<file path="src/rtl/EV_types.sv">
// Execution-environment sizing constants shared by blocks that address the word store.
package EV_types;
  localparam int EV_Length_u32 = 64;
endpackage

</file>
<file path="src/rtl/array_swap_pkg.sv">
// Shared types for the array swap/move engine and its range checker.
package array_swap_pkg;
  // Command fields are stored at the widest supported address width and sliced by the engine.
  localparam int MAX_ADDR_W = 16;

  typedef enum logic [2:0] {
    IDLE  = 3'd0,
    CHECK = 3'd1,
    RUN   = 3'd2,
    DRAIN = 3'd3,
    DONE  = 3'd4
  } swap_state_e;

  typedef enum logic [1:0] {
    STAT_OK          = 2'd0,
    STAT_SKIP        = 2'd1,
    STAT_ERR_RANGE   = 2'd2,
    STAT_ERR_OVERLAP = 2'd3
  } swap_status_e;

  typedef enum logic {
    MODE_SWAP = 1'b0,
    MODE_MOVE = 1'b1
  } swap_mode_e;

  typedef struct packed {
    logic [MAX_ADDR_W-1:0] arr_1;
    logic [MAX_ADDR_W-1:0] arr_2;
    logic [MAX_ADDR_W:0]   length;
    swap_mode_e            mode;
    logic                  cond_ok;
  } swap_cmd_t;
endpackage

</file>
<file path="src/rtl/swap_range_check.sv">
// Combinational legality check of a latched command: skip, range and overlap, in priority order.
module swap_range_check
  import array_swap_pkg::*;
#(
  parameter int EV_WORDS = 64
) (
  input  logic [MAX_ADDR_W-1:0] arr_1,
  input  logic [MAX_ADDR_W-1:0] arr_2,
  input  logic [MAX_ADDR_W:0]   length,
  input  logic                  cond_ok,
  output swap_status_e          status
);
  // Two spare bits keep base + length from wrapping for any field value.
  localparam int CW = MAX_ADDR_W + 2;

  logic [CW-1:0] a1, a2, len, end_1, end_2, lim;
  logic          range_bad, overlap;

  assign a1        = CW'(arr_1);
  assign a2        = CW'(arr_2);
  assign len       = CW'(length);
  assign end_1     = a1 + len;
  assign end_2     = a2 + len;
  assign lim       = CW'(EV_WORDS);
  assign range_bad = (end_1 > lim) || (end_2 > lim);
  assign overlap   = (len != '0) && (a1 < end_2) && (a2 < end_1);

  always_comb begin
    status = STAT_OK;
    if (!cond_ok)       status = STAT_SKIP;
    else if (range_bad) status = STAT_ERR_RANGE;
    else if (overlap)   status = STAT_ERR_OVERLAP;
  end
endmodule

</file>
<file path="src/rtl/array_swap_engine.sv">
// Swaps or moves a word range between two arrays, LANES words per port per cycle, with pipelined writes.
module array_swap_engine
  import array_swap_pkg::*;
#(
  parameter int  EV_WORDS = EV_types::EV_Length_u32,
  parameter int  LANES    = 1,
  localparam int ADDR_W   = $clog2(EV_WORDS)
) (
  input  logic                  clk,
  input  logic                  rst_n,
  input  logic                  cmd_valid,
  output logic                  cmd_ready,
  input  logic [ADDR_W-1:0]     cmd_arr_1,
  input  logic [ADDR_W-1:0]     cmd_arr_2,
  input  logic [ADDR_W:0]       cmd_length,
  input  logic                  cmd_mode,
  input  logic                  cmd_cond_ok,
  output logic                  rd_en,
  output logic [ADDR_W-1:0]     rd_addr_a,
  output logic [ADDR_W-1:0]     rd_addr_b,
  input  logic [LANES*32-1:0]   rd_data_a,
  input  logic [LANES*32-1:0]   rd_data_b,
  output logic                  wr_en_a,
  output logic                  wr_en_b,
  output logic [ADDR_W-1:0]     wr_addr_a,
  output logic [ADDR_W-1:0]     wr_addr_b,
  output logic [LANES*32-1:0]   wr_data_a,
  output logic [LANES*32-1:0]   wr_data_b,
  output logic [LANES-1:0]      wr_mask,
  output logic                  busy,
  output logic                  done,
  output logic [1:0]            status,
  output logic [2:0]            state_dbg
);
  localparam logic [ADDR_W:0]   LANES_W = (ADDR_W+1)'(LANES);
  localparam logic [ADDR_W-1:0] STEP    = ADDR_W'(LANES);

  swap_state_e      state;
  swap_cmd_t        cmd_q;
  swap_status_e     chk_status;
  swap_status_e     status_q;
  logic [ADDR_W:0]  rem;
  logic [LANES-1:0] chunk_mask;
  logic             last_chunk;

  swap_range_check #(.EV_WORDS(EV_WORDS)) u_check (
    .arr_1   (cmd_q.arr_1),
    .arr_2   (cmd_q.arr_2),
    .length  (cmd_q.length),
    .cond_ok (cmd_q.cond_ok),
    .status  (chk_status)
  );

  // rem counts words not yet read; the chunk being read covers min(rem, LANES) words.
  assign last_chunk = (rem <= LANES_W);
  always_comb begin
    chunk_mask = '0;
    for (int i = 0; i < LANES; i++) chunk_mask[i] = (rem > (ADDR_W+1)'(i));
  end

  assign busy      = (state != IDLE);
  assign state_dbg = state;
  assign status    = status_q;
  // Read data returns one cycle after rd_en, which is exactly the write cycle of that chunk.
  assign wr_data_a = wr_en_a ? rd_data_b : '0;
  assign wr_data_b = wr_en_b ? rd_data_a : '0;

  // Handshake: a command transfers on a rising edge where cmd_valid && cmd_ready; cmd_ready is
  // high only in IDLE, fields are latched on that edge and inputs are ignored until IDLE again.
  always_ff @(posedge clk or negedge rst_n) begin
    if (!rst_n) begin
      state     <= IDLE;
      cmd_q     <= '0;
      status_q  <= STAT_OK;
      cmd_ready <= 1'b0;
      rem       <= '0;
      rd_en     <= 1'b0;
      rd_addr_a <= '0;
      rd_addr_b <= '0;
      wr_en_a   <= 1'b0;
      wr_en_b   <= 1'b0;
      wr_addr_a <= '0;
      wr_addr_b <= '0;
      wr_mask   <= '0;
      done      <= 1'b0;
    end else begin
      done      <= 1'b0;
      wr_en_a   <= rd_en && (cmd_q.mode == MODE_SWAP);
      wr_en_b   <= rd_en;
      wr_addr_a <= rd_en ? rd_addr_a : '0;
      wr_addr_b <= rd_en ? rd_addr_b : '0;
      wr_mask   <= rd_en ? chunk_mask : '0;
      case (state)
        IDLE: begin
          cmd_ready <= 1'b1;
          if (cmd_valid && cmd_ready) begin
            cmd_q.arr_1   <= MAX_ADDR_W'(cmd_arr_1);
            cmd_q.arr_2   <= MAX_ADDR_W'(cmd_arr_2);
            cmd_q.length  <= (MAX_ADDR_W+1)'(cmd_length);
            cmd_q.mode    <= swap_mode_e'(cmd_mode);
            cmd_q.cond_ok <= cmd_cond_ok;
            cmd_ready     <= 1'b0;
            state         <= CHECK;
          end
        end
        CHECK: begin
          status_q <= chk_status;
          if (chk_status == STAT_OK && cmd_q.length != '0) begin
            rd_en     <= 1'b1;
            rd_addr_a <= cmd_q.arr_1[ADDR_W-1:0];
            rd_addr_b <= cmd_q.arr_2[ADDR_W-1:0];
            rem       <= cmd_q.length[ADDR_W:0];
            state     <= RUN;
          end else begin
            done  <= 1'b1;
            state <= DONE;
          end
        end
        RUN: begin
          if (last_chunk) begin
            rd_en <= 1'b0;
            state <= DRAIN;
          end else begin
            rem       <= rem - LANES_W;
            rd_addr_a <= rd_addr_a + STEP;
            rd_addr_b <= rd_addr_b + STEP;
          end
        end
        DRAIN: begin
          done  <= 1'b1;
          state <= DONE;
        end
        DONE: begin
          cmd_ready <= 1'b1;
          state     <= IDLE;
        end
        default: state <= IDLE;
      endcase
    end
  end
endmodule
</file>
<file path="config.mk">
export PLATFORM = asap7
export DESIGN_NAME = array_swap_engine
export DESIGN_NICKNAME = d
export VERILOG_FILES = /design/src/rtl/EV_types.sv /design/src/rtl/array_swap_pkg.sv /design/src/rtl/swap_range_check.sv /design/src/rtl/array_swap_engine.sv
export SDC_FILE = /design/constraint.sdc
export NUM_CORES = 1
export LEC_CHECK = 0
export BUFFER_PORTS_ARGS = -buffer_cell BUFx4_ASAP7_75t_R
export CAP_MARGIN = 20
export CORE_ASPECT_RATIO = 0.75
export CORE_MARGIN = 1
export CORE_UTILIZATION = 45
export CORNER = TC
export CTS_CLUSTER_DIAMETER = 10
export DETAILED_ROUTE_END_ITERATION = 12
export PLACE_DENSITY = 0.83
export SYNTH_ARGS = -nofsm -noshare
export SYNTH_HDL_FRONTEND = slang
export SYNTH_SLANG_ARGS = --single-unit
</file>
<file path="constraint.sdc">
# times in ps, capacitances in fF
create_clock -name clk -period 660 [get_ports clk]
set_input_delay 66 -clock clk [delete_from_list [all_inputs] [get_ports clk]]
set_output_delay 66 -clock clk [all_outputs]
set_load 2 [all_outputs]
</file>
==> results of run 1 <==
## synthesized netlist by cell type, types with 3 or more instances
cell type and instances:
DFFASRHQNx1 63, NOR2x1 43, AO21x1 37, AND4x1 3
AO22x2 6, FAx1 5, OAI21x1 5, OR2x2 12
OR3x1 13, INVx1 57, OA211x2 3, AO32x1 6
OA21x2 20, OR4x1 3, XNOR2x2 7, MAJx2 5
AOI21x1 12, BUFx2 30, XNOR2x1 3, NAND2x1 7
OAI22x1 7, OA31x2 3, AOI211x1 3, AND2x2 82
AO22x1 5, AND3x1 12
## worst paths after layout
kind | startpoint | to | slack [ps] | cells past startpoint
worst min register to register | rem[6] | rem[6] | 56 | 1
min in group clk | cmd_arr_2[1] | cmd_q[20] | 28 | 2
worst min-delay path | rst_n | wr_addr_b[2] | 17 | 1
worst max-delay path | cmd_q[19] | rd_addr_b[0] | 21 | 17
worst max register to register | cmd_q[19] | rd_addr_b[0] | 21 | 17
max in group asynchronous | rst_n | cmd_q[37] | 582 | 1
## worst max-delay path, cell delays in order, from the launching register on
cell	delay (ps)
DFFASRHQNx1	63
OR2x2	29
FAx1	20
INVx1	25
FAx1	33
INVx1	17
MAJx2	30
MAJx2	29
FAx1	48
BUFx3	29
OA21x2	25
AO32x1	32
OR5x1	51
OA211x2	43
OR3x2	50
BUFx6f	33
AND2x2	36
AO221x1	34
## final cells by class
| class | count | area (um2) |
|---|---|---|
| Clock inverter | 6 | 0.525 |
| Fill cell | 684 | 48.9 |
| Multi-Input combinational cell | 320 | 33.7 |
| Tap cell | 74 | 2.16 |
| Timing Repair Buffer | 201 | 20.4 |
| Inverter | 57 | 2.49 |
| Sequential cell | 63 | 23.9 |
| Tie cell | 63 | 2.76 |
| Clock buffer | 10 | 1.12 |
## what timing repair did
action,CTS,global route
gates resized for setup,1,0
setup buffers,0,2
pin swaps,0,1
endpoints found under the setup margin,8,11
## flip-flops by register name, indices dropped and copies added (netlist names), 2 cells and up
signal,count
state_dbg,3
cmd_q,21
rd_addr_b,6
wr_addr_a,6
wr_addr_b,6
rem,7
rd_addr_a,6
status,2
## layer usage
layer  part of all wire  routed length, um
M3                 0.47                736
M6                    0                  0
M7                    0                  0
M5                0.049                 78
M2                 0.34                531
M4                 0.15                230
## cell families (layout without fill, tap and decap cells)
family                   after synthesis  in the layout  share of synthesized area
flip-flops                            63             63                      0.380
adder cells (fa/ha/maj)               10             10                     0.0267
XOR/XNOR                              12             12                     0.0313
buffers and inverters                 92            274                     0.0837
AO/OA/AOI/OAI                        117            117                      0.220
AND/OR/NAND/NOR                      181            181                      0.257
other                                  1             63                   0.000696
## power by group through the flow
stage | registers [mW] | logic [mW] | clock network [mW]
floorplan | 0.179 | 0.437 | 0
finish | 0.195 | 0.550 | 0.0806
CTS | 0.195 | 0.543 | 0.0817
global placement | 0.197 | 0.535 | 0
global route | 0.198 | 0.572 | 0.0850
detailed placement | 0.198 | 0.541 | 0
## stage by stage
step / cells / util
floorplan: 538 / -
global placement: 776 / 0.626
detailed placement: 776 / 0.626
CTS: 792 / 0.639
global route: 794 / 0.640
finish: 794 / 0.640
==> results.md, run 1 <==
* Power Density at around 9500 nW/um2
* Pre-antenna DRT Iters at 4
* Internal at 0.476 mW
* Via count of the first global-routing pass at roughly 4800
* Most common cell after layout, fill and taps aside: BUFx4
* Later-pin clock latency in the skew report at between 60 and 70 ps
* Die width at approximately 16 um
* Warnings, synthesis at 1
* Vias per inst at 6.62
* Hold slack at between 15 and 20 ps
* Largest net degree at the start of global routing at 64
* Initial core utilization at 0.462
* Total power at roughly 0.83 mW
* Crit path time final at 639 ps
* Min-delay worst type: in -> async
* Register share of total power at 0.236
* Post-Synthesis Cell Area at 62.9 um2
* Syn Area/Cell at 0.132 um2
* M3 Use GR at 0.191
* Psw at about 0.35 mW
* WS Path Type: reg -> reg
* I/O pin count at approximately 190
* Hold Buf Count CTS at 0
* Total grt overflow at 0
* Clk pwr share at 0.098
* Post-route design area at roughly 87 um2
* Port bufs at around 190
* Prevailing post-synth register cell: DFFASRHQNx1
* Switching Fraction at 0.424
* Critical path startpoint category: register
* Clock root cell: BUFx4
* First-pass GRT wire length at about 2400 um
* Relative slew slack at 0.247
* Peak Freq at roughly 1600 MHz
* M2 Use GR at 0.228
* Max-Cap Viols at 0
* Starting DRC count in detailed routing at 149
* Vias at between 5000 and 6000
* Crit path DAT at roughly 700 ps
* Hold Vio Cnt, Final at 0
* Die ar. at around 190 um2
* Seq/Total Area, Yosys at 0.380
* CTS tree: built
* Post-synth top area cell: DFFASRHQNx1
* Worst VDD drop at around 2800 uV
* CP endpoint kind: register
* Fin. max-slew vios at 0
* Async set or reset register ratio after synthesis at 1.00
* Post-synth top area share at 0.380
* P&R area growth vs syn at 38.5%
* Worst-Margin Slew at between 200 and 250 ps
* GP Congestion at about 0.60
* Average wire per standard cell at slightly below 2 um
* CP Max Fanout at 15
* Comb pwr share at 0.666
* Clock Pin Slew Worst Setup and Hold Paths at 24 ps
* Final critical-path share of the clock period at 0.969
* Setup Viol. Count Final at 0
* Synth Instances at between 400 and 500
* Leakage at 78.7 nW
* WL final at between 1500 and 2000 um
* Most Crowded Layer GR: M2
* Share of cells above drive strength 1 at 0.506
* Status: completed
* Fin Clk Skew at around 3.7 ps
* Post-route ant nets at 0
* Die Ht at 12.2 um
* CP required at a little over 700 ps
* GRT Total Usage at 0.0987
* ANT cells at 0
* Grt M4 use at 0.0414
* Netlist cell types at 42
* TNS Setup at 0 ps
* Setup ws final at about 21 ps
* Placed cell area at 85.1 um2
* Remaining DRCs at 0
* CTS Sinks at 63
* Std cell rows at 37
* Nets at a little over 800
* DP HPWL at 1280 um
* CTS Buffer Depth at 2
* Core box area at ~140 um2
* CTS buffer count at 9
* Synth top area cells: DFFASRHQNx1 (38%), AND2x2 (11%), NOR2x1 (6.0%)
* Htree depth at 3
* DP Worst Slack at -5.30 ps
* Leading cell types in the layout, fill and taps excluded: BUFx4 (196), AND2x2 (82), DFFASRHQNx1 (63), TIEHIx1 (63), INVx1 (57)
* Synth Register Bits at between 60 and 70
(Power assumes the default switching activity.)
==> run 2, diff against run 1 <==
--- a/config.mk
+++ b/config.mk
@@ -13,7 +13,10 @@
 export CORNER = TC
 export CTS_CLUSTER_DIAMETER = 10
 export DETAILED_ROUTE_END_ITERATION = 12
-export PLACE_DENSITY = 0.83
+export GPL_ROUTABILITY_DRIVEN = 0
+export PLACE_DENSITY = 0.79
 export SYNTH_ARGS = -nofsm -noshare
 export SYNTH_HDL_FRONTEND = slang
+export SYNTH_HIERARCHICAL = 1
+export SYNTH_MINIMUM_KEEP_SIZE = 0
 export SYNTH_SLANG_ARGS = --single-unit
==> results.md, run 2 <==
* Peak Freq at roughly 1600 MHz
* RSZ-0062 raised after global routing: false
* Post-Synthesis Cell Area at 96.0 um2
* Worst-Margin Slew at between 200 and 250 ps
* Hold Buf Count CTS at 0
* Warnings, synthesis at 33
* Die Ht at 14.7 um
* GRT Total Usage at 0.105
* ANT cells at 0
* First-pass GRT wire length at around 3700 um
* Average wire per standard cell at between 2 and 2.5 um
* Nets at around 1200
* Clock Pin Slew Worst Setup and Hold Paths at around 22 ps
* Initial core utilization at 0.460
* Status: completed
* Later-pin clock latency in the skew report at 63 ps
* DP HPWL at 1990 um
* P&R area growth vs syn at 29.8%
* Fin. max-slew vios at 0
* Wl on M2 at approximately 970 um
* Worst VDD drop at approximately 3300 uV
* Crit path DAT at 684 ps
* Largest regs: cmd_q: 21 flops, rem: 7 flops
* Seq/Total Area, Yosys at 0.249
* Relative slew slack at 0.369
* Final critical-path share of the clock period at 0.972
* Max FFs per register at 21
* Top reg by flops: cmd_q
* Synth top area cells: DFFASRHQNx1 (25%), AND2x2 (9.1%), AO21x1 (7.4%)
* Most common cell after layout, fill and taps aside: BUFx4
* Hold Vio Cnt, Final at 0
* Finished Layout Cells at around 1200
* Std cell rows at between 40 and 50
* Pre-antenna DRT Iters at 4
* CTS Sinks at 63
* Fin Clk Skew at 4.01 ps
* Max-Cap Viols at 0
* Crit path time final at about 640 ps
* Synth Register Bits at 63
* Post-synth top area cell: DFFASRHQNx1
* DR WL M4 at between 300 and 400 um
* Async set or reset register ratio after synthesis at 1.00
* Netlist cell types at between 40 and 50
* M3 routed wirelength at 1040 um
* Total grt overflow at 0
* Vias per inst at just under 7
* Synth Instances at 746
* Syn Area/Cell at 0.129 um2
* Power Density at around 10000 nW/um2
* Setup Viol. Count Final at 0
* Critical path startpoint category: register
* Most frequent cell after synthesis: AND2x2
* CTS tree: built
* Remaining DRCs at 0
* Min-delay worst type: in -> async
* Leading cell types in the layout, fill and taps excluded: BUFx4 (196), TIELOx1 (107), AND2x2 (100)
* Largest net degree at the start of global routing at 64
* Post-route ant nets at 0
* Highest Signal Layer: M5
* Clock root cell: BUFx4
* CP Max Fanout at 19
* Starting DRC count in detailed routing at between 200 and 250
* WL final at 2380 um
* Prevailing post-synth register cell: DFFASRHQNx1
* Vias at 7955
* Leakage at roughly 110 nW
* CP required at 702 ps
* Commonest cells in the synthesized netlist: AND2x2 (100), AO21x1 (81), INVx1 (71), DFFASRHQNx1 (63), XNOR2x2 (42)
* Core box area at between 200 and 250 um2
* WS Path Type: reg -> reg
* Die width at around 19 um
* Post-synth top area share at 0.249
* I/O pin count at 188
* Port bufs at 187
* TNS Setup at 0 ps
* Share of cells above drive strength 1 at 0.459
* Placed Cells at ~1200
* Htree depth at 3
* CTS Buffer Depth at 2
* CP endpoint kind: register
* CTS buffer count at 9
* Via count of the first global-routing pass at slightly below 7000
* Die ar. at 276 um2
## run 2: cells by family after synthesis
family                     after synthesis  synth area share
adders and majority gates               21            0.0307
xor gates and xnor gates                79             0.132
buffers and inverters                  118            0.0743
DFF                                     63             0.249
AOI/OAI and AO/OA                      219             0.277
and+or+nand+nor                        244             0.236
other                                    2          0.000911
## run 2: power by group
group	switching, mW	internal [mW]	leakage, nW
logic	0.421	0.479	91.9
registers	0.0613	0.191	10.9
clock network	0.0433	0.0530	2.63
## run 2: final timing paths
path / start / end / slack, ps / cells past startpoint
max in group asynchronous: rst_n / rd_en / 591 / 1
hold reg to reg: cmd_ready / cmd_ready / 59 / 1
hold / removal: rst_n / state_dbg[1] / 28 / 1
setup / recovery: cmd_q[19] / rem[3] / 19 / 18
setup reg to reg: cmd_q[19] / rem[3] / 19 / 18
min in group clk: cmd_length[3] / cmd_q[5] / 29 / 2
## run 2: cell type report
type | instances | area, um2
multi-input cells | 563 | 64.9
clock inverters | 2 | 0.204
inverters | 73 | 3.25
clock buffers | 14 | 1.81
flip-flops and latches | 63 | 23.9
fillers | 1084 | 84.0
tie cells | 170 | 7.44
well taps | 92 | 2.68
repair buffers | 201 | 20.4
## run 2: layer usage
| layer | vias to the layer above | GRT usage |
|---|---|---|
| M5 | 0 | 0.0146 |
| M7 | - | 0 |
| M1 | 3080 | - |
| M3 | 619 | 0.195 |
| M6 | 0 | 0 |
| M4 | 51 | 0.0372 |
| M2 | 4205 | 0.264 |
## run 2: metrics by stage
stage               setup WS (ps)  power [mW]  area [um2]  hold WS, ps  utilization
global route                 6.81        1.30         125         19.0        0.597
finish                       18.5        1.25         125         27.8        0.597
detailed placement           17.2        1.14         122         59.0        0.586
global placement             30.4        1.13         122         58.1        0.586
floorplan                    36.6       0.959         103         44.8            -
CTS                          13.0        1.23         124         28.2        0.596
## run 2: worst max-delay path, stage by stage, from the launching register on
cell and delay [ps]:
DFFASRHQNx1 70, INVx1 32, NAND2x1 24, FAx1 29
XOR2x2 43, XNOR2x2 37, OA22x2 25, AO221x1 30
AO221x1 28, AO222x2 41, AO222x2 42, AND5x1 22
AO211x2 26, AOI21x1 17, AOI211x1 25, AO21x1 40
BUFx3 41, OA21x2 29, OAI22x1 14
## run 2: timing repair
item / 4_1_cts / 5_1_grt
setup endpoints to repair: 0 / 3
gates resized for setup: 0 / 0
setup buffers: 0 / 3
==> run 3, diff against run 2 <==
--- a/config.mk
+++ b/config.mk
@@ -14,7 +14,7 @@
 export CTS_CLUSTER_DIAMETER = 10
 export DETAILED_ROUTE_END_ITERATION = 12
 export GPL_ROUTABILITY_DRIVEN = 0
-export PLACE_DENSITY = 0.79
+export PLACE_DENSITY_LB_ADDON = 0.25
 export SYNTH_ARGS = -nofsm -noshare
 export SYNTH_HDL_FRONTEND = slang
 export SYNTH_HIERARCHICAL = 1
==> results.md, run 3 (synthesized netlist as in run 2, its figures left out) <==
* Peak Freq at about 1600 MHz
* WS Path Type: reg -> reg
* Leakage at 105 nW
* Clock Pin Slew Worst Setup and Hold Paths at a little over 20 ps
* CP endpoint kind: register
* Status: completed
* P&R area growth vs syn at 29.5%
* Switching Fraction at 0.419
* Largest net degree at the start of global routing at 64
* Hold Vio Cnt, Final at 0
* First-pass GRT wire length at approximately 3600 um
* Vias per inst at ~6.6
* Crit path time final at ~640 ps
* CP Max Fanout at 11
* Largest regs: cmd_q: 21 flops, rem: 7 flops
* I/O pin count at between 150 and 200
* Critical path startpoint category: register
* Setup ws final at 18.7 ps
* DP Worst Slack at 25.5 ps
* Fin Clk Skew at a little under 4 ps
* Nets at 1171
* Worst VDD drop at about 2900 uV
* Worst-Margin Slew at 208 ps
* Hold Buf Count CTS at 0
* Internal at 0.717 mW
* Fillers at 1142
* Setup Fix Bufs, Post-CTS at 0
* Min-delay worst type: in -> async
* Fin. max-slew vios at 0
* Clk pwr share at 0.073
* Largest stage delay, worst path at slightly below 70 ps
* Most common cell after layout, fill and taps aside: BUFx4
* Average wire per standard cell at between 1.5 and 2 um
* Crit-path slowest cell: DFFASRHQNx1
* Psw at between 0.5 and 0.6 mW
* Die Ht at 14.7 um
* Crit-path cells: INVx1 > INVx1 > FAx1 > MAJx2 > MAJx2 > XNOR2x2 > AND5x1 > AO21x1 > AND5x1 > INVx1 > OR5x1 > OR2x2 > OAI21x1 > AOI211x1 > BUFx3 > AOI21x1 > BUFx3 > AO21x1 > AO22x1
* CTS tree: built
* Pre-antenna DRT Iters at 4
* Most Crowded Layer GR: M2
* Relative slew slack at 0.351
* Max FFs per register at 21
* M3 Use GR at 0.178
* CP dominant cell by count: INVx1
* CTS-repair resized insts at 0
* Final critical-path share of the clock period at 0.972
* TNS Setup at 0 ps
* Remaining DRCs at 0
* Setup Viol. Count Final at 0
* M2 Use GR at 0.264
* Grt M4 use at 0.0291
* Port bufs at around 190
* Via count of the first global-routing pass at approximately 7000
* GRT Total Usage at 0.0998
* Starting DRC count in detailed routing at ~190
* Share of cells above drive strength 1 at 0.459
* Die width at 18.9 um
* Clock root cell: BUFx4
* CP required at 704 ps
* WL final at 2270 um
* Total grt overflow at 0
* Register share of total power at 0.205
* Leading cell types in the layout, fill and taps excluded: BUFx4 (196), TIELOx1 (107), AND2x2 (100)
* CTS Sinks at 63
* DP HPWL at approximately 1900 um
* CTS buffer count at 9
* Max-Cap Viols at 0
* ANT cells at 0
* Top reg by flops: cmd_q
* Initial core utilization at 0.460
* Crit path DAT at between 600 and 700 ps
* Die ar. at around 280 um2
* Std cell rows at 46
* Htree depth at 3
* Vias at 7791
* Power Density at 9930 nW/um2
* Post-route ant nets at 0
* RSZ-0062 raised after global routing: false
* CTS Buffer Depth at 2
* Final core utilization at 0.596
* Later-pin clock latency in the skew report at 62 ps
* Comb pwr share at 0.722
* Core box area at roughly 210 um2
* Worst reg2reg path depth at 19
[run 3: cell types whose count changed in the layout (fill, tap and decap cells not counted), sizes merged]
cell,previous run,this run
INV,75,74
[run 3: worst max-delay path: cells and delay by family, from the launching register on]
family,cells,cell delay [ps]
AOI/OAI and AO/OA,6,127
xor gates and xnor gates,1,35
adders and majority gates,3,101
buffers and inverters,5,128
DFF,1,68
and+or+nand+nor,4,162
[run 3: path summary, 6_finish.rpt]
check	startpoint	to	slack [ps]
worst min register to register	cmd_ready	cmd_ready	58
worst min-delay path	rst_n	cmd_ready	15
worst max register to register	cmd_q[36]	rd_addr_b[3]	19
max in group asynchronous	rst_n	rem[4]	577
worst max-delay path	cmd_q[36]	rd_addr_b[3]	19
min in group clk	cmd_cond_ok	cmd_q[0]	30
[run 3: final cells by class]
class                           instances  area, um2  area share
Timing Repair Buffer                  201       20.3       0.163
Clock buffer                           14       1.75      0.0141
Clock inverter                          1      0.102    0.000821
Sequential cell                        63       23.9       0.192
Inverter                               73       3.25      0.0262
Tie cell                              170       7.44      0.0598
Tap cell                               92       2.68      0.0216
Multi-Input combinational cell        563       64.9       0.522
[run 3: metrics by stage]
step / cell area [um2] / instances / hold WS (ps) / total power, mW
global route: 124 / 1177 / 21.7 / 1.28
global placement: 122 / 1162 / 57.9 / 1.13
finish: 124 / 1177 / 15.2 / 1.24
CTS: 124 / 1177 / 28.2 / 1.23
floorplan: 103 / 914 / 44.8 / 0.959
detailed placement: 122 / 1162 / 58.8 / 1.14
[run 3: layer usage]
metal | wire length, um | share of wire
M7 | 0 | 0
M6 | 3 | 0.0013
M5 | 37 | 0.016
M4 | 256 | 0.11
M3 | 962 | 0.42
M2 | 1010 | 0.44
[run 3: power by group through the flow]
stage	combinational (mW)	sequential, mW	clock [mW]
floorplan	0.724	0.235	0
global placement	0.879	0.255	0
detailed placement	0.882	0.256	0
CTS	0.883	0.253	0.0906
global route	0.931	0.258	0.0942
finish	0.892	0.254	0.0896
